`src/rtl/generador_obstaculos_multi.sv`:
```
// Multi-world obstacle generator: tick-enable divider, LFSR obstacle types,
// shifting multi-lane display with a bonus slot closing each world.
//
// state    | meaning
// ---------+------------------------------------------------------------
// S_IDLE   | waiting for the first tick of a game
// S_CARGA  | one cycle: load world length, LFSR from seed, clear phase
// S_EMITE  | ticks alternate obstacle / gap, LFSR steps on gap ticks
// S_BONO   | next tick injects the bonus marker
// S_ESPERA | slots drain until bono_tomado advances the world
// S_FIN    | last world done; no injection until presente leaves the game
module generador_obstaculos_multi #(
   parameter int                LANES       = 3,
   parameter int                SEG_W       = 7,
   parameter int                LFSR_W      = 4,
   parameter logic [LFSR_W-1:0] TAPS        = 4'b0011,
   parameter int                NUM_MUNDOS  = 3,
   parameter int                CONTEO_BASE = 15,
   parameter int                CONTEO_INC  = 5,
   parameter int                DIV_BASE    = 18000000,
   parameter int                DIV_STEP    = 2700000,
   parameter logic [2:0]        GAME        = 3'd3,
   parameter logic [2:0]        WL          = 3'd4,
   parameter logic [2:0]        PA          = 3'd5,
   localparam int               MUNDO_W     = $clog2(NUM_MUNDOS + 1)
) (
   input  logic                     clk,
   input  logic                     rst_n,
   input  logic [2:0]               presente,
   input  logic [1:0]               W_or_L,
   input  logic                     bono_tomado,
   input  logic [SEG_W-1:0]         obstaculo,
   output logic                     tick_obs,
   output logic [MUNDO_W-1:0]       mundo,
   output logic [LFSR_W:0]          tipo_obs,
   output logic [LANES*SEG_W-1:0]   display_obs,
   output logic                     juego_fin
);

   localparam int DIV_W   = $clog2(DIV_BASE);
   localparam int CNT_MAX = CONTEO_BASE + NUM_MUNDOS * CONTEO_INC;
   localparam int CNT_W   = $clog2(CNT_MAX + 1);
   localparam logic [LFSR_W:0] TIPO_BONO = {1'b1, {LFSR_W{1'b0}}};

   typedef enum logic [2:0] {
      S_IDLE, S_CARGA, S_EMITE, S_BONO, S_ESPERA, S_FIN
   } estado_t;

   estado_t                  state, state_n;
   logic [DIV_W-1:0]         div;
   logic [31:0]              div_lim;
   logic                     jugando, valido;
   logic                     bono_q, bono_edge, mundo_inc, div_clr;
   logic [LFSR_W-1:0]        seed, lfsr, lfsr_n;
   logic [CNT_W-1:0]         conteo, conteo_n, conteo_ini;
   logic                     fase, fase_n;
   logic [LFSR_W:0]          tipo_n;
   logic [LANES*SEG_W-1:0]   display_n;
   logic [SEG_W-1:0]         entry;

   // An all-zero register would never leave zero, so any update landing there reloads 1.
   function automatic logic [LFSR_W-1:0] lfsr_fix(input logic [LFSR_W-1:0] v);
      return (v == '0) ? LFSR_W'(1) : v;
   endfunction

   function automatic logic [LFSR_W-1:0] lfsr_next(input logic [LFSR_W-1:0] v);
      logic fb;
      fb = ^(v & TAPS);
      return {fb, v[LFSR_W-1:1]};
   endfunction

   assign jugando    = (presente == GAME) && (W_or_L == 2'b00);
   assign valido     = presente inside {GAME, WL, PA};
   assign bono_edge  = bono_tomado && !bono_q;
   assign mundo_inc  = bono_edge && ((presente == GAME) || (presente == WL))
                       && (mundo != MUNDO_W'(NUM_MUNDOS));
   assign div_clr    = mundo_inc || (!valido && (mundo != '0));
   assign div_lim    = 32'(DIV_BASE) - 32'(mundo) * 32'(DIV_STEP) - 32'd1;
   assign tick_obs   = rst_n && jugando && (32'(div) == div_lim);
   assign juego_fin  = (mundo == MUNDO_W'(NUM_MUNDOS));
   assign conteo_ini = CNT_W'(CONTEO_BASE + int'(mundo) * CONTEO_INC);

   always_comb begin
      state_n   = state;
      conteo_n  = conteo;
      fase_n    = fase;
      lfsr_n    = lfsr;
      tipo_n    = tipo_obs;
      display_n = display_obs;
      entry     = '0;
      if (!valido) begin
         state_n   = S_IDLE;
         conteo_n  = '0;
         fase_n    = 1'b0;
         tipo_n    = '0;
         display_n = '0;
      end else begin
         case (state)
            S_IDLE:   if (tick_obs) state_n = S_CARGA;
            S_CARGA: begin
               conteo_n = conteo_ini;
               lfsr_n   = lfsr_fix(seed);
               fase_n   = 1'b0;
               state_n  = S_EMITE;
            end
            // The world ends once the count reaches 2; the following tick carries the bonus.
            S_EMITE: begin
               if (conteo <= CNT_W'(2)) begin
                  state_n = S_BONO;
               end else if (tick_obs) begin
                  conteo_n = conteo - CNT_W'(1);
                  fase_n   = !fase;
                  if (!fase) begin
                     entry  = obstaculo;
                     tipo_n = {1'b0, lfsr};
                  end else begin
                     lfsr_n = lfsr_fix(lfsr_next(lfsr));
                  end
               end
            end
            S_BONO: begin
               if (tick_obs) begin
                  entry   = obstaculo;
                  tipo_n  = TIPO_BONO;
                  state_n = S_ESPERA;
               end
            end
            S_ESPERA: begin
               if (mundo_inc)
                  state_n = (mundo == MUNDO_W'(NUM_MUNDOS - 1)) ? S_FIN : S_CARGA;
            end
            S_FIN:    state_n = S_FIN;
            default:  state_n = S_IDLE;
         endcase
         if (tick_obs) display_n = {entry, display_obs[LANES*SEG_W-1:SEG_W]};
      end
   end

   always_ff @(posedge clk) begin
      if (!rst_n) begin
         state       <= S_IDLE;
         div         <= '0;
         seed        <= LFSR_W'(1);
         lfsr        <= LFSR_W'(1);
         bono_q      <= 1'b0;
         mundo       <= '0;
         conteo      <= '0;
         fase        <= 1'b0;
         tipo_obs    <= '0;
         display_obs <= '0;
      end else begin
         state       <= state_n;
         seed        <= (seed == '1) ? LFSR_W'(1) : seed + LFSR_W'(1);
         lfsr        <= lfsr_n;
         bono_q      <= bono_tomado;
         conteo      <= conteo_n;
         fase        <= fase_n;
         tipo_obs    <= tipo_n;
         display_obs <= display_n;

         if (div_clr || tick_obs) div <= '0;
         else if (jugando)        div <= div + DIV_W'(1);

         if (!valido)        mundo <= '0;
         else if (mundo_inc) mundo <= mundo + MUNDO_W'(1);
      end
   end

endmodule
```
`config.mk`:
```
export PLATFORM = ihp-sg13g2
export DESIGN_NAME = generador_obstaculos_multi
export DESIGN_NICKNAME = d
export VERILOG_FILES = /design/src/rtl/generador_obstaculos_multi.sv
export SDC_FILE = /design/constraint.sdc
export NUM_CORES = 1
export LEC_CHECK = 0
export BUFFER_PORTS_ARGS = -buffer_cell sg13g2_buf_2
export CORE_MARGIN = 17
export CORE_UTILIZATION = 55
export CTS_CLUSTER_DIAMETER = 60
export DETAILED_ROUTE_END_ITERATION = 6
export PLACE_DENSITY = 0.83
export SLEW_MARGIN = 10
export SYNTH_ARGS = -nofsm -noshare
export SYNTH_HDL_FRONTEND = slang
export SYNTH_SLANG_ARGS = --single-unit
```
`constraint.sdc`:
```
create_clock -name clk -period 2.3 [get_ports clk]
set_input_delay 0.23 -clock clk [delete_from_list [all_inputs] [get_ports clk]]
set_output_delay 0.23 -clock clk [all_outputs]
set_load 0.02 [all_outputs]
```
`ihp-sg13g2_excerpts/config.mk`:
```
# Excerpt of ihp-sg13g2/config.mk
# A value set with ?= is a default, which the design's own settings replace.
export DONT_USE_CELLS += \
sg13g2_lgcp_1 \
sg13g2_sighold \
sg13g2_slgcp_1 \
sg13g2_dfrbp_2
export MIN_ROUTING_LAYER    ?= Metal2
export MAX_ROUTING_LAYER    ?= Metal5
```
`ihp-sg13g2_excerpts/tech.lef`:
```
# Excerpt of ihp-sg13g2/lef/sg13g2_tech.lef
LAYER Metal2
  TYPE ROUTING ;
  DIRECTION VERTICAL ;
  PITCH 0.48 ;
  WIDTH 0.20 ;
END Metal2
LAYER Metal3
  TYPE ROUTING ;
  DIRECTION HORIZONTAL ;
  PITCH 0.42 ;
  WIDTH 0.20 ;
END Metal3
LAYER Metal4
  TYPE ROUTING ;
  DIRECTION VERTICAL ;
  PITCH 0.48 ;
  WIDTH 0.20 ;
END Metal4
LAYER Metal5
  TYPE ROUTING ;
  DIRECTION HORIZONTAL ;
  PITCH 0.42 ;
  WIDTH 0.20 ;
END Metal5
# Excerpt of ihp-sg13g2/lef/sg13g2_stdcell.lef
SITE CoreSite
  CLASS CORE ;
  SIZE 0.48 BY 3.78 ;
END CoreSite
```
`ihp-sg13g2_excerpts/setRC.tcl`:
```
# Excerpt of ihp-sg13g2/setRC.tcl
# Resistance in kohm and capacitance in pF, per um of wire. Final timing uses extracted values instead.
set_layer_rc -layer Metal2 -resistance 2.53519E-03 -capacitance 1.69121E-04
set_layer_rc -layer Metal3 -resistance 1.54329E-03 -capacitance 1.82832E-04
set_layer_rc -layer Metal4 -resistance 6.31424E-04 -capacitance 1.66454E-04
set_layer_rc -layer Metal5 -resistance 6.84051E-04 -capacitance 8.57431E-05
set_wire_rc -signal -resistance 2.07259E-03 -capacitance 1.73072E-04
set_wire_rc -clock -resistance 2.48603E-03 -capacitance 1.44812E-04
```
`ihp-sg13g2_excerpts/cells.lib`:
```
/* Parts of the Liberty data used for synthesis and timing (excerpt, values as in the source). It
   holds, for a selection of cell families, the type with the most total area after synthesis of run
   1. Some cells of the worst setup path after synthesis of run 1 are included. Delay tables are
   given for some arcs of that path. The other tables are samples, cut to their first index points.
   Everything else is left out. */
/* ihp-sg13g2/lib/sg13g2_stdcell_typ_1p20V_25C.lib */
library (sg13g2_stdcell_typ_1p20V_25C) {
  delay_model : table_lookup;
  capacitive_load_unit (1,pf);
  leakage_power_unit : "1pW";
  time_unit : "1ns";
  voltage_unit : "1V";
  input_threshold_pct_fall : 50;
  input_threshold_pct_rise : 50;
  nom_temperature : 25;
  nom_voltage : 1.2;
  output_threshold_pct_fall : 50;
  output_threshold_pct_rise : 50;
  slew_lower_threshold_pct_fall : 20;
  slew_lower_threshold_pct_rise : 20;
  slew_upper_threshold_pct_fall : 80;
  slew_upper_threshold_pct_rise : 80;
  operating_conditions (sg13g2_stdcell_typ_1p20V_25C) {
    process : 1;
    temperature : 25;
    voltage : 1.2;
  }
  power_lut_template (POWER_7x7ds1) {
    variable_1 : input_transition_time;
    variable_2 : total_output_net_capacitance;
  }
  lu_table_template (TIMING_DELAY_7x7ds1) {
    variable_1 : input_net_transition;
    variable_2 : total_output_net_capacitance;
  }
  power_lut_template (passive_POWER_7x1ds1) {
    variable_1 : input_transition_time;
  }
  cell (sg13g2_dfrbpq_1) {
    area : 48.9888;
    cell_leakage_power : 510.516;
    pin (Q) {
      direction : "output";
      function : "IQ";
      timing () {
        related_pin : "CLK";
        timing_sense : non_unate;
        timing_type : rising_edge;
        cell_rise (TIMING_DELAY_7x7ds1) {
          index_1 ("0.0186, 0.0966, 0.174, 0.3294, 0.6408, 1.263, 2.5074");
          index_2 ("0.001, 0.0234, 0.039, 0.0648, 0.108, 0.18, 0.3");
          values ( \
            "0.156312, 0.221556, 0.264872, 0.336742, 0.456284, 0.655461, 0.98727", \
            "0.193883, 0.259702, 0.303134, 0.374646, 0.494267, 0.693571, 1.02603", \
            "0.219552, 0.28525, 0.328671, 0.400172, 0.519756, 0.718981, 1.05283", \
            "0.258003, 0.323679, 0.367198, 0.438686, 0.558207, 0.75734, 1.0894", \
            "0.313349, 0.378983, 0.422406, 0.494019, 0.613563, 0.812697, 1.14462", \
            "0.389671, 0.455303, 0.498808, 0.570266, 0.689911, 0.889149, 1.22102", \
            "0.492522, 0.55849, 0.601935, 0.673454, 0.793027, 0.992345, 1.32417" \
          );
        }
      }
    }
    pin (CLK) {
      direction : "input";
      capacitance : 0.00276968;
      rise_capacitance : 0.00296935;
      fall_capacitance : 0.00253673;
      internal_power () {
        rise_power (passive_POWER_7x1ds1) {
          index_1 ("0.0186, 0.0966");
          values ( \
            "0.0110468, 0.0106605" \
          );
        }
      }
    }
    pin (D) {
      direction : "input";
      capacitance : 0.00141962;
      rise_capacitance : 0.00140953;
      fall_capacitance : 0.00142972;
    }
    pin (RESET_B) {
      direction : "input";
      capacitance : 0.00508666;
      rise_capacitance : 0.00509659;
      fall_capacitance : 0.00507838;
    }
    ff (IQ,IQN) {
      clear : "RESET_B'";
      clocked_on : "CLK";
      next_state : "D";
    }
  }
  cell (sg13g2_nand2_1) {
    area : 7.2576;
    cell_leakage_power : 81.2456;
    pin (Y) {
      direction : "output";
      function : "!(A*B)";
      internal_power () {
        related_pin : "B";
        rise_power (POWER_7x7ds1) {
          index_1 ("0.0186, 0.0966");
          index_2 ("0.001, 0.0234, 0.039");
          values ( \
            "0.00191815, 0.00206323, 0.00203896", \
            "0.00176814, 0.00192937, 0.00193448" \
          );
        }
      }
    }
    pin (A) {
      direction : "input";
      capacitance : 0.00288593;
      rise_capacitance : 0.00292764;
      fall_capacitance : 0.00284422;
    }
    pin (B) {
      direction : "input";
      capacitance : 0.00297812;
      rise_capacitance : 0.00309603;
      fall_capacitance : 0.0028602;
    }
  }
  cell (sg13g2_nand2b_1) {
    area : 9.072;
    pin (Y) {
      direction : "output";
      function : "!(!A_N*B)";
      timing () {
        related_pin : "B";
        timing_sense : negative_unate;
        timing_type : combinational;
        cell_fall (TIMING_DELAY_7x7ds1) {
          index_1 ("0.0186, 0.0966, 0.174, 0.3294, 0.6408, 1.263, 2.5074");
          index_2 ("0.001, 0.0234, 0.039, 0.0648, 0.108, 0.18, 0.3");
          values ( \
            "0.0378554, 0.132506, 0.196462, 0.302053, 0.478916, 0.773413, 1.26427", \
            "0.0611691, 0.167966, 0.232847, 0.338875, 0.515902, 0.81089, 1.30158", \
            "0.0754259, 0.198831, 0.266945, 0.37446, 0.551809, 0.846785, 1.33795", \
            "0.0940075, 0.24977, 0.326231, 0.441276, 0.622631, 0.918241, 1.40941", \
            "0.118875, 0.329258, 0.423382, 0.556032, 0.754215, 1.0608, 1.55492", \
            "0.15409, 0.447406, 0.570418, 0.737968, 0.97323, 1.31611, 1.83709", \
            "0.205912, 0.609021, 0.783527, 1.00924, 1.31097, 1.72908, 2.32408" \
          );
        }
      }
    }
    pin (A_N) {
      direction : "input";
      capacitance : 0.00224218;
      rise_capacitance : 0.0022721;
      fall_capacitance : 0.00221226;
    }
    pin (B) {
      direction : "input";
      capacitance : 0.00302537;
      rise_capacitance : 0.00314371;
      fall_capacitance : 0.00290704;
    }
  }
  cell (sg13g2_nor2_1) {
    area : 7.2576;
    cell_leakage_power : 82.9235;
    pin (Y) {
      direction : "output";
      function : "!(A+B)";
    }
    pin (A) {
      direction : "input";
      capacitance : 0.00304068;
      rise_capacitance : 0.00301218;
      fall_capacitance : 0.00306918;
    }
    pin (B) {
      direction : "input";
      capacitance : 0.00291906;
      rise_capacitance : 0.00299277;
      fall_capacitance : 0.00284534;
    }
  }
}
```
Yosys cells after proc, flatten, opt, wreduce, memory -nomap -nowiden

Index checks and enable logic that the tools add are counted.

Flip-flop bits (word level): 71
Latch bits: 0
Memory bits (writable): 0
Memory bits (read-only): 0
Bits of input ports: 15
Memories: 0

$add $sub $neg: 7
Multiply operators: 2
Divide/modulo/power cells: 0
$lt $le $gt $ge: 1
Equality and inequality tests: 21
Shift-type cells: 0
Muxes and demuxes: 26
Bitwise operators: 1
Reduce and logical (&&, ||, !) cells: 29

Operators with widths:

| cell                     | number |
|---|---|
| $eq A25 B32 Y1           | 1 |
| $mux W5                  | 6 |
| $sub A26 B2 Y27 const B  | 1 |
| $sub A25 B24 Y26 const A | 1 |
| $add A25 B1 Y25 const B  | 1 |
| $mux W4                  | 5 |
| $pmux W5 S2              | 2 |
| $mul A2 B17 Y19 const B  | 1 |
| $ne A2 B2 Y1 const B     | 9 |
| $pmux W3 S6              | 1 |
| $mux W3                  | 5 |
| $mux W7                  | 2 |
| $pmux W7 S2              | 1 |
| $eq A3 B3 Y1 const B     | 4 |
| $reduce_and A5 Y1        | 2 |
| $eq A3 B2 Y1 const B     | 3 |
| $logic_not A4 Y1         | 2 |
| $pmux W4 S2              | 1 |
| $logic_and A1 B1 Y1      | 7 |
| $reduce_bool A2 Y1       | 3 |
| $add A4 B5 Y5 const A    | 1 |
| $le A5 B2 Y1 const B     | 1 |
| $mul A2 B3 Y5 const B    | 1 |
| $sub A5 B1 Y5 const B    | 1 |
| 18 further kinds         | 25 |

Depth between registers and ports, before layout

Gate-level depths: netlist of run 1.

Depth after elaboration: 8
Gate-level depth with buffers: 10
Depth with buffers taken out: 7

Least setup slack after synthesis of run 1

Ideal clock, no wire load.

Path kind: register to register
Start point: register mundo[1]
End point: register conteo[3]
Arrival: 1.367 ns
Data required time: 2.183 ns
Path slack: 0.817 ns
Stages on the path, launching flop included: 10
Buffers on the path: 2
Cell sequence: dfrbpq_1 buf_4 nand2b_1 nand2_1 mux2_1 nor4_2 nand4_1 buf_4 a221oi_1 a21o_1

Word-level cells in the longest chain between the ends: 7

RTL lines:

| item                        | RTL line | RTL |
|---|---|---|
| start, declared             | 34       | `output logic [MUNDO_W-1:0] mundo,` |
| start signal, assigned      | 165      | `else if (mundo_inc) mundo <= mundo + MUNDO_W'(1);` |
| $mul A2 B17 Y19             | 78       | `assign div_lim = 32'(DIV_BASE) - 32'(mundo) * 32'(DIV_STEP) - 32'd1;` |
| $sub A25 B24 Y26            | 78       |  |
| $sub A26 B2 Y27             | 78       |  |
| $eq A25 B32 Y1              | 79       | `assign tick_obs = rst_n && jugando && (32'(div) == div_lim);` |
| $logic_and A1 B1 Y1         | 79       |  |
| $ne A2 B2 Y1 (no line)      | n/a      |  |
| $reduce_and A3 Y1 (no line) | n/a      |  |
| end signal, assigned        | 156      | `conteo <= conteo_n;` |
| end, declared               | 55       | `logic [CNT_W-1:0] conteo, conteo_n, conteo_ini;` |

Several ways; a longest one is shown, not always the timed one.
A chain may end at the register's enable or synchronous reset.

Worst setup path in the final report of run 1

Start point: register mundo[0]
End point: register conteo[2]

Same word-level chain as after synthesis.

The excerpt's cells in the synthesized netlist of run 1

Cells by type:

| cell type                     | number | area (um2) |
|---|---|---|
| dfrbpq_1                      | 71     | 3478.2 |
| nand2_1                       | 64     | 464.5 |
| nor2_1                        | 47     | 341.1 |
| nand2b_1                      | 12     | 108.9 |
| types not in the excerpt (31) | 256    | 2681.5 |
| total                         | 450    | 7074.2 |

Slew, load and delay along the worst setup path after synthesis of run 1

Ideal clock, no wire load.

Path kind: register to register
Launch clock arrival: 0.0000 ns

Arcs:

| cell type | pins     | transitions  | input slew (ns) | fanout | load capacitance (pF) | arc delay (ns) | output arrival (ns) |
|---|---|---|---|---|---|---|---|
| dfrbpq_1  | CLK -> Q | rise -> rise | 0.0000          | 3      | 0.0261                | 0.2200         | 0.2200 |
| buf_4     | A -> X   | rise -> rise | 0.1141          | 10     | 0.0290                | 0.1426         | 0.3627 |
| nand2b_1  | B -> Y   | rise -> fall | 0.0492          | 2      | 0.0060                | 0.0691         | 0.4318 |
| nand2_1   | B -> Y   | fall -> rise | 0.0516          | 2      | 0.0081                | 0.0600         | 0.4918 |
| mux2_1    | S -> X   | rise -> fall | 0.0560          | 2      | 0.0088                | 0.1775         | 0.6693 |
| nor4_2    | B -> Y   | fall -> rise | 0.0524          | 4      | 0.0142                | 0.1968         | 0.8661 |
| nand4_1   | A -> Y   | rise -> fall | 0.1824          | 2      | 0.0060                | 0.1483         | 1.0145 |
| buf_4     | A -> X   | fall -> fall | 0.1258          | 10     | 0.0318                | 0.1311         | 1.1456 |
| a221oi_1  | A1 -> Y  | fall -> rise | 0.0422          | 1      | 0.0027                | 0.1306         | 1.2762 |
| a21o_1    | B1 -> X  | rise -> rise | 0.1047          | 1      | 0.0014                | 0.0904         | 1.3666 |

Arrival: 1.3666 ns
Data required time: 2.1834 ns
Path slack: 0.8168 ns

==> flow_metrics.tcl, run 1 <==
set metrics [dict create \
    status "complete, but fails checks" \
    violations "max-fanout violations" \
    n_fill_cell 625 \
    endpoint "conteo[2]$_SDFFE_PN0P_" \
    r2r_slack_ns 0.37 \
    slew_viol_final 0 \
    crit_required_ns 2.51 \
    max_stage_delay_ns 0.44 \
    layout.nets 589 \
    rsz0062_at_grt "no" \
    setup.worst_path.class "register to register" \
    rows 29 \
    synth_area_leaders "dfrbpq_1 (49%), nand2_1 (6.6%), nor2_1 (4.8%), xnor2_1 (4.1%), a21oi_1 (4.0%)" \
    gp_congestion 0.454 \
    fin_cells 581 \
    arrival_ns 2.14 \
    postCtsSetupRepairBufs 0 \
    drc 0 \
    drv_cap 0 \
    r2r-end "conteo[2]$_SDFFE_PN0P_" \
    crit_buf_inv 1 \
    clockBufferDepth 2 \
    p_per_area_nw_per_um2 316 \
    num_tap_cells 0 \
    critPathLaunch "mundo[0]$_SDFFE_PN0P_" \
    portBuffers 44 \
    die_x_um 147 \
    dp.cells 555 \
    dp_hpwl_um 9440 \
    critPathMaxFanout 8 \
    syn-instance-count 450 \
    vias 3333 \
    antenna_cells 0 \
    cp.depth 8 \
    core_um2 12400 \
    antenna_found_initial 0 \
    totalWireLength_um 12000 \
    clkTransAtPathRegs_ns 0.03 \
    ys_ff_latch 71 \
    area_growth_pct 17.3 \
    io_pins 45 \
    root_buffer "buf_4" \
    cp_common_cell "a22oi_1" \
    synth.top_cell.area_share_pct 49.2 \
    fin_ws_ns 0.367 \
    first_global_vias 3321 \
    setup-tns-final_ns 0 \
    grt_remaining_overflow 0 \
    firstDrtPassIters 4 \
    synth_cell_types 35 \
    synth_most_common_cell "dfrbpq_1" \
    r2r-start "mundo[0]$_SDFFE_PN0P_" \
    yosys-top-cells-count "dfrbpq_1 (71), nand2_1 (64), nor2_1 (47)" \
    die_y_um 147 \
    initial_core_util_pct 57.2 \
    cts_made_buffers 17 \
    ys_dominant_reg_cell "dfrbpq_1" \
    via_per_inst 5.74 \
    worst_path_dominant_cell_family "simple AND/OR/NAND/NOR gates" \
    max-slew-margin-rel_pct 82.4 \
    fin_hold_ws_ns 0.0647 \
    avgSynthCellArea_um2 15.7 \
    setup_viol 0 \
    cts_tree "built" \
    min_period_over_period_pct 84.1 \
    htreeDepth 4 \
    irDropWorstVdd_v 0.00570 \
    tightest_slew_ns 0.441 \
    seq_area_frac_synth_pct 49.2 \
    drv_fanout 1 \
    clk_latency_ns 0.33 \
    critPathCaptureType "register" \
    wire_per_inst_um 20.6 \
    period_minus_slack_ns 1.93 \
    place_ws_ns 0.352 \
    slowest_stage "nand4_1" \
    cts_resized 0 \
    hold_class "input pin to register" \
    syn-cell-area_um2 7070 \
    worstRegToRegCells 8 \
    layout-drive-gt1-share_pct 12.7 \
    start_kind "register" \
    grt_max_degree 17 \
    synth_largest_area_cell "dfrbpq_1" \
    fmax_ghz 0.517 \
    fin_worst_skew_ns 0.00498 \
    drtAntennaViolNets 0 \
    gr-usage-all-layers_pct 7.95 \
    cts-hold-fix-buffers 0 \
    power_leakage_nw 289 \
    clock-sinks 71 \
    drt_iter0_drc 195 \
    yosysWarnings 1 \
    hold_viol 0 \
    grt_pass1_wl_um 20200 \
    die_area_um2 21700 \
    crit_chain "nand2b_1, nor4_1, a22oi_1, nor4_2, nand4_1, buf_1, a22oi_1, o21ai_1" \
]
==> worst min path at each step <==
stage / from / endpoint / slack, ns / cells after the start
floorplan: conteo[1]$_SDFFE_PN0P_ / conteo[1]$_SDFFE_PN0P_ / 0.28 / 2
global placement: display_obs[4]$_SDFFE_PN0P_ / display_obs[4]$_SDFFE_PN0P_ / 0.28 / 2
detailed placement: display_obs[4]$_SDFFE_PN0P_ / display_obs[4]$_SDFFE_PN0P_ / 0.29 / 2
CTS: bono_tomado / bono_q$_SDFF_PN0_ / 0.05 / 2
global route: bono_tomado / bono_q$_SDFF_PN0_ / 0.04 / 2
finish: bono_tomado / bono_q$_SDFF_PN0_ / 0.06 / 2
==> routing by layer <==
metal   global-route usage (%)  routed length, um  vias up
Metal3                    11.5               4970       99
Metal1                       -                  -     1764
Metal4                       0                565        2
Metal2                    21.5               6430     1468
Metal5                       0                  3        -
==> area by class of cell <==
class,count,area (um2),area share [%]
clock inverters,9,49.0,0.591
clock buffers,17,392,4.72
tie cells,71,515,6.21
repair buffers,70,588,7.09
multi-input cells,324,3170,38.2
flip-flops and latches,71,3480,41.9
inverters,19,103,1.25
==> report_power, final <==
part,internal (mW),switching (mW)
combinational,0.0205,0.0411
sequential,1.68,0.00635
clock,0.535,0.341
total,2.23,0.388
==> through the flow <==
stage / utilization, % / total power [mW] / instance area (um2)
after floorplan: - / 1.74 / 7580
after global placement: 63.5 / 1.76 / 7850
after detailed placement: 63.5 / 1.76 / 7850
after CTS: 67.1 / 2.64 / 8300
after global routing: 67.1 / 2.71 / 8300
final: 67.1 / 2.62 / 8300
==> cells by family after synthesis <==
logic type	after synthesis	share of synthesized area (%)
simple gates	226	28.7
flops	71	49.2
compound gates	66	9.44
buf+inv	54	5.92
xor+xnor	30	6.16
mux	2	0.513
other cells	1	0.103
==> registers in the layout, summed over array words and instances (netlist names) <==
signal,flops
bono_q,1
conteo,5
display_obs,21
div,25
fase,1
lfsr,4
mundo,2
seed,4
state,3
tipo_obs,5
==> layout by cell type, fill, tap and decap left out, types with 17 or more instances in the layout <==
| cell | instances |
|---|---|
| buf_1 | 26 |
| nand2_1 | 64 |
| nor2_1 | 47 |
| nor3_1 | 17 |
| tiehi | 71 |
| a21oi_1 | 31 |
| buf_2 | 44 |
| nand3_1 | 22 |
| dfrbpq_1 | 71 |
| xnor2_1 | 20 |
| inv_1 | 28 |
No activity file was read; power rests on OpenSTA's default activity.
==> run 2, diff against run 1 <==
--- a/config.mk
+++ b/config.mk
@@ -5,6 +5,7 @@
 export SDC_FILE = /design/constraint.sdc
 export NUM_CORES = 1
 export LEC_CHECK = 0
+export ABC_AREA = 1
 export BUFFER_PORTS_ARGS = -buffer_cell sg13g2_buf_2
 export CORE_MARGIN = 17
 export CORE_UTILIZATION = 55
==> constraint.sdc (replaced) <==
create_clock -name clk -period 1.81 [get_ports clk]
set_input_delay 0.181 -clock clk [delete_from_list [all_inputs] [get_ports clk]]
set_output_delay 0.181 -clock clk [all_outputs]
set_load 0.02 [all_outputs]
==> run 2 against run 1 <==
  * Total power grew 27%
  * Largest power group unchanged
  * Cell area grew 2.4%
  * The flow still finishes with violations (max-fanout violations)
  * Clock skew grew 0.0019 ns
  * Synthesized cell count grew 8.0%
  * Register-to-register slack lost 0.24 ns
  * Hold slack lost 0.010 ns
  * Die area shrank 1.1%
  * Sequential share of layout area shrank 0.94 points
  * Clock power grew 26%
  * Final cell count grew 12%
  * Core utilization grew 2.2 points
  * Largest cell class unchanged
  * Area after synthesis shrank 1.4%
==> flow_metrics.tcl, run 2 <==
set metrics [dict create \
    status "complete, but fails checks" \
    violations "max-fanout violations" \
    first_global_vias 3402 \
    power_leakage_nw 275 \
    syn-instance-count 486 \
    grt_remaining_overflow 0 \
    arrival_ns 1.61 \
    synth_largest_area_cell "dfrbpq_1" \
    antenna_found_initial 0 \
    root_buffer "buf_4" \
    clkTransAtPathRegs_ns 0.04 \
    cts_tree "built" \
    totalWireLength_um 12300 \
    slew_viol_final 0 \
    final_common_cell "inv_1" \
    min_period_over_period_pct 98.8 \
    hold_viol 0 \
    gr-usage-all-layers_pct 7.96 \
    r2r-start "mundo[1]$_SDFFE_PN0P_" \
    layout_common_cells "inv_1 (74), tiehi (71), dfrbpq_1 (69)" \
    r2r-end "display_obs[15]$_SDFFE_PN0P_" \
    synth.top_cell.area_share_pct 49.9 \
    core_um2 12300 \
    switching_power_uw 491 \
    hold_depth 3 \
    synth_area_leaders "dfrbpq_1 (50%), a21oi_1 (6.4%), o21ai_1 (6.4%), nand2_1 (6.1%), nor2_1 (5.5%)" \
    layout-drive-gt1-share_pct 15.1 \
    ys_dominant_reg_cell "dfrbpq_1" \
    setup_viol 0 \
    syn-cell-area_um2 6970 \
    tightest_slew_ns 0.344 \
    clk_latency_ns 0.33 \
    max-slew-margin-rel_pct 86.3 \
    grt_pass1_wl_um 19800 \
    period_minus_slack_ns 1.79 \
    drt_iter0_drc 199 \
    post-route-util_pct 69.3 \
    largest_reg_flops 25 \
    wl_metal4_um 826 \
    top_layer_used "Metal5" \
    min-delay-start "rst_n" \
    num_tap_cells 0 \
    power.share.sequential_pct 64.0 \
    reg_top3 "div (25), display_obs (21)" \
    wire_per_inst_um 19.0 \
    clockBufferDepth 2 \
    drv_fanout 1 \
    layout.nets 656 \
    htreeDepth 4 \
    io_pins 45 \
    combinationalPowerShare_pct 2.8 \
    irDropWorstVdd_v 0.00495 \
    start_kind "register" \
    area_growth_pct 21.8 \
    fmax_ghz 0.559 \
    metal2_length_um 6760 \
    synth_cell_types 30 \
    seq_area_frac_synth_pct 49.9 \
    rsz0062_at_grt "yes" \
    via_per_inst 5.48 \
    rows 29 \
    avgSynthCellArea_um2 14.3 \
    yosysWarnings 1 \
    p_sw_share_pct 14.7 \
    crit_required_ns 1.63 \
    gp_congestion 0.485 \
    drtAntennaViolNets 0 \
    antenna_cells 0 \
    die_x_um 147 \
    vias 3549 \
    p_per_area_nw_per_um2 392 \
    clock-sinks 71 \
    setup-tns-final_ns 0 \
    internal_power_mw 2.84 \
    largest_register "div" \
    drv_cap 0 \
    fin_worst_skew_ns 0.00689 \
    die_y_um 147 \
    cts_made_buffers 17 \
    r2r_slack_ns 0.13 \
    p_clk_share_pct 33.2 \
    worstRegToRegCells 12 \
    portBuffers 44 \
    critPathCaptureType "primary output" \
    grt_max_degree 17 \
    hold_class "input pin to register" \
    firstDrtPassIters 4 \
    ys_ff_latch 71 \
    critPathMaxFanout 6 \
    hold_end "bono_q$_SDFF_PN0_" \
    yosys-top-cells-count "dfrbpq_1 (71), inv_1 (65), nand2_1 (59)" \
    drc 0 \
    critPathLaunch "mundo[1]$_SDFFE_PN0P_" \
    dp_hpwl_um 9570 \
    initial_core_util_pct 56.9 \
    synth_most_common_cell "dfrbpq_1" \
    wl_metal3_um 4730 \
    die_area_um2 21500 \
    setup.worst_path.class "register to primary output" \
]
[run 2: worst max-delay path: stages, from the launching register on]
cell      delay, ns
dfrbpq_2       0.23
buf_2          0.10
nand2_2        0.05
nand2_2        0.07
inv_1          0.07
and2_1         0.12
inv_1          0.05
a221oi_1       0.14
nand4_1        0.18
nor3_2         0.14
buf_2          0.13
[run 2: final cells by class]
type | instances | area [um2]
clock buffers | 17 | 392
clock inverters | 9 | 49.0
multi-input cells | 325 | 2940
fillers | 611 | 3760
tie cells | 71 | 515
flip-flops and latches | 71 | 3480
repair buffers | 82 | 688
inverters | 73 | 426
[run 2: logic make-up (layout without fill, tap and decap cells)]
kind of cell / count (synthesis) / in the layout / share of synthesized area (%)
other: 1 / 71 / 0.104
AND/OR/NAND/NOR: 213 / 213 / 26.2
XOR/XNOR: 8 / 8 / 1.67
flip-flops: 71 / 71 / 49.9
AO/OA/AOI/OAI: 104 / 104 / 13.7
buffers and inverters: 89 / 181 / 8.41
[run 2: per-stage QoR]
step / hold WS [ns] / instances / instance area, um2 / worst slack [ns] / total power, mW
2_1_floorplan: 0.264 / 556 / 7480 / 0.172 / 2.21
3_3_place_gp: 0.274 / 610 / 7910 / 0.112 / 2.24
3_5_place_dp: 0.278 / 610 / 7910 / 0.00248 / 2.24
4_1_cts: 0.0462 / 637 / 8370 / 0.00987 / 3.35
5_1_grt: 0.0393 / 648 / 8500 / -0.110 / 3.44
6_report: 0.0543 / 648 / 8500 / 0.0214 / 3.33
[run 2: per-layer routing]
| layer | GRT usage (%) | up-vias |
|---|---|---|
| Metal5 | 0 | - |
| Metal4 | 0.129 | 2 |
| Metal3 | 11.2 | 133 |
| Metal2 | 21.9 | 1520 |
| Metal1 | - | 1894 |
[run 2: power by group through the flow]
stage | sequential [mW] | combinational [mW] | clock, mW
2_1_floorplan | 2.15 | 0.0631 | 0
3_3_place_gp | 2.15 | 0.0856 | 0
3_5_place_dp | 2.15 | 0.0877 | 0
4_1_cts | 2.13 | 0.0894 | 1.13
5_1_grt | 2.13 | 0.108 | 1.20
6_report | 2.13 | 0.0940 | 1.10
[run 2: worst max path at each step]
stage / endpoint / slack, ns / cells after the start
final: tick_obs / 0.02 / 10
after global routing: tick_obs / -0.11 / 8
after CTS: tick_obs / 0.01 / 9
after detailed placement: tipo_obs[2]$_SDFFE_PN0P_ / 0.002 / 12
after global placement: display_obs[19]$_SDFFE_PN0P_ / 0.11 / 13
after floorplan: lfsr[1]$_SDFFE_PN0P_ / 0.17 / 17
[run 2: repair_timing]
action                                  4_1_cts  5_1_grt
resized for setup                             2       10
endpoints found under the setup margin        3       23
setup buffers                                 0       11
hold buffers                                  1        0
endpoints found under the hold margin         1        0
pin swaps                                     0        9
==> run 3, diff against run 2 <==
--- a/config.mk
+++ b/config.mk
@@ -5,7 +5,6 @@
 export SDC_FILE = /design/constraint.sdc
 export NUM_CORES = 1
 export LEC_CHECK = 0
-export ABC_AREA = 1
 export BUFFER_PORTS_ARGS = -buffer_cell sg13g2_buf_2
 export CORE_MARGIN = 17
 export CORE_UTILIZATION = 55
==> constraint.sdc (replaced) <==
create_clock -name clk -period 1.81 [get_ports clk]
set_input_delay 0.362 -clock clk [delete_from_list [all_inputs] [get_ports clk]]
set_output_delay 0.362 -clock clk [all_outputs]
set_load 0.02 [all_outputs]
==> run 3 against run 2 <==
  * The flow still finishes with violations (max-fanout violations)
  * Flip-flop and latch count unchanged
  * Register-to-register slack worse by 0.06 ns
  * Critical path depth down 3
  * Final cell count down 7.1%
  * Sequential share of layout area down 0.34 points
  * Total power up 0.14%
==> flow_metrics.tcl, run 3 (synthesis gave the netlist of run 1 again) <==
set metrics [dict create \
    hold_class "input pin to register" \
    drtAntennaViolNets 0 \
    portBuffers 44 \
    die_x_um 147 \
    max_stage_delay_ns 0.21 \
    grt_pass1_wl_um 20300 \
    hold_viol 0 \
    tightest_slew_ns 0.331 \
    setup-tns-final_ns 0 \
    gp_congestion 0.450 \
    num_tap_cells 0 \
    drv_cap 0 \
    gr-usage-all-layers_pct 8.03 \
    rsz0062_at_grt "yes" \
    final_common_cell "tiehi" \
    wire_per_inst_um 20.9 \
    power_leakage_nw 283 \
    cts_tree "built" \
    violations "max-fanout violations" \
    first_global_vias 3324 \
    critPathCaptureType "primary output" \
    core_um2 12400 \
    die_y_um 147 \
    reg_top3 "div (25), display_obs (21)" \
    period_minus_slack_ns 1.74 \
    wl_metal3_um 5020 \
    p_per_area_nw_per_um2 389 \
    crit_required_ns 1.45 \
    crit_chain "nand2b_2, nor4_2, a22oi_1, nor3_2, nand3_1, inv_2, buf_8" \
    io_pins 45 \
    setup_viol 0 \
    drt_iter0_drc 244 \
    r2r_slack_ns 0.07 \
    vias 3496 \
    wl_metal4_um 711 \
    hold_depth 2 \
    rows 29 \
    clockBufferDepth 2 \
    metal2_length_um 6820 \
    die_area_um2 21700 \
    irDropWorstVdd_v 0.00544 \
    grt_remaining_overflow 0 \
    arrival_ns 1.38 \
    status "complete, but fails checks" \
    fmax_ghz 0.575 \
    via_per_inst 5.81 \
    r2r-start "mundo[1]$_SDFFE_PN0P_" \
    start_kind "register" \
    slew_viol_final 0 \
    htreeDepth 4 \
    initial_core_util_pct 57.2 \
    clk_latency_ns 0.33 \
    setup.worst_path.class "register to primary output" \
    r2r-end "conteo[2]$_SDFFE_PN0P_" \
    totalWireLength_um 12600 \
    slowest_stage "dfrbpq_2" \
    min_period_over_period_pct 96.1 \
    largest_reg_flops 25 \
    min-delay-start "bono_tomado" \
    place_area_um2 7950 \
    n_fill_cell 578 \
    layout-drive-gt1-share_pct 15.9 \
    clkTransAtPathRegs_ns 0.03 \
    firstDrtPassIters 5 \
    clock-sinks 71 \
    worstRegToRegCells 10 \
    drc 0 \
    design_area_um2 8580 \
    post-route-util_pct 69.4 \
    layout_common_cells "tiehi (71), dfrbpq_1 (66), nand2_1 (63)" \
    area_growth_pct 21.3 \
    fin_ws_ns 0.0710 \
    fin_total_pwr_mw 3.34 \
    grt_max_degree 17 \
    drv_fanout 1 \
    cts-hold-fix-buffers 0 \
    dp_hpwl_um 9360 \
    layout.nets 610 \
    antenna_cells 0 \
    place_ws_ns 0.0339 \
    antenna_found_initial 0 \
    hold_end "bono_q$_SDFF_PN0_" \
    fin_worst_skew_ns 0.00503 \
    largest_register "div" \
    root_buffer "buf_4" \
    max-slew-margin-rel_pct 86.8 \
    critPathMaxFanout 5 \
    cts_made_buffers 17 \
]
-- run 3: changes by cell type in the layout (fill, tap and decap cells not counted), sizes merged, moves of 9 or more --
cell | before | now
xnor2 | 5 | 20
buf | 98 | 108
and2 | 2 | 11
o21ai | 49 | 16
nor3 | 29 | 18
inv | 82 | 28
a21oi | 49 | 32
nor2b | 15 | 4
a21o | 0 | 9
nor4 | 6 | 15
-- run 3: worst max-delay path by stage --
| stage | start | endpoint | slack, ns | cells past startpoint |
|---|---|---|---|---|
| after CTS | mundo[1]$_SDFFE_PN0P_ | tick_obs | 0.006 | 8 |
| after detailed placement | presente[2] | div[19]$_SDFFE_PP0P_ | 0.03 | 9 |
| after global routing | div[5]$_SDFFE_PP0P_ | conteo[2]$_SDFFE_PN0P_ | -0.07 | 10 |
| after floorplan | presente[2] | conteo[3]$_SDFFE_PN0P_ | 0.23 | 9 |
| final | mundo[1]$_SDFFE_PN0P_ | tick_obs | 0.07 | 7 |
| after global placement | presente[2] | tick_obs | 0.12 | 8 |
-- run 3: cell type report --
type / instances / area [um2] / area share, %
Sequential cell: 71 / 3490 / 40.7
Multi-Input combinational cell: 324 / 3220 / 37.5
Timing Repair Buffer: 91 / 813 / 9.48
Inverter: 19 / 105 / 1.23
Tie cell: 71 / 515 / 6.01
Clock inverter: 9 / 49.0 / 0.571
Clock buffer: 17 / 392 / 4.57
-- run 3: timing repair --
item / in CTS / in global routing
gates resized for setup: 3 / 15
setup buffers: 3 / 10
pin swaps: 2 / 9
endpoints found under the setup margin: 1 / 10
-- run 3: per-layer routing --
metal / share of wire, % / global-route usage [%] / up-vias
Metal1: - / - / 1794
Metal2: 54 / 20.9 / 1561
Metal3: 40 / 12.0 / 139
Metal4: 5.7 / 0.297 / 2
Metal5: 0.12 / 0 / -
-- run 3: power by group --
group	switching, mW	internal (mW)
Clock	0.434	0.680
Sequential	0.00790	2.13
Combinational	0.0555	0.0282
-- run 3: stage by stage --
step	hold WS, ns	std cells
after CTS	0.176	592
after global placement	0.282	563
after detailed placement	0.286	563
final	0.188	602
after global routing	0.147	602
after floorplan	0.279	520
-- run 3: critical path, delay by kind of cell (launching register included) --
kind | cells | cell delay [ns]
AOI/OAI and AO/OA | 1 | 0.15
DFF | 1 | 0.21
and+or+nand+nor | 4 | 0.54
buffers and inverters | 2 | 0.15
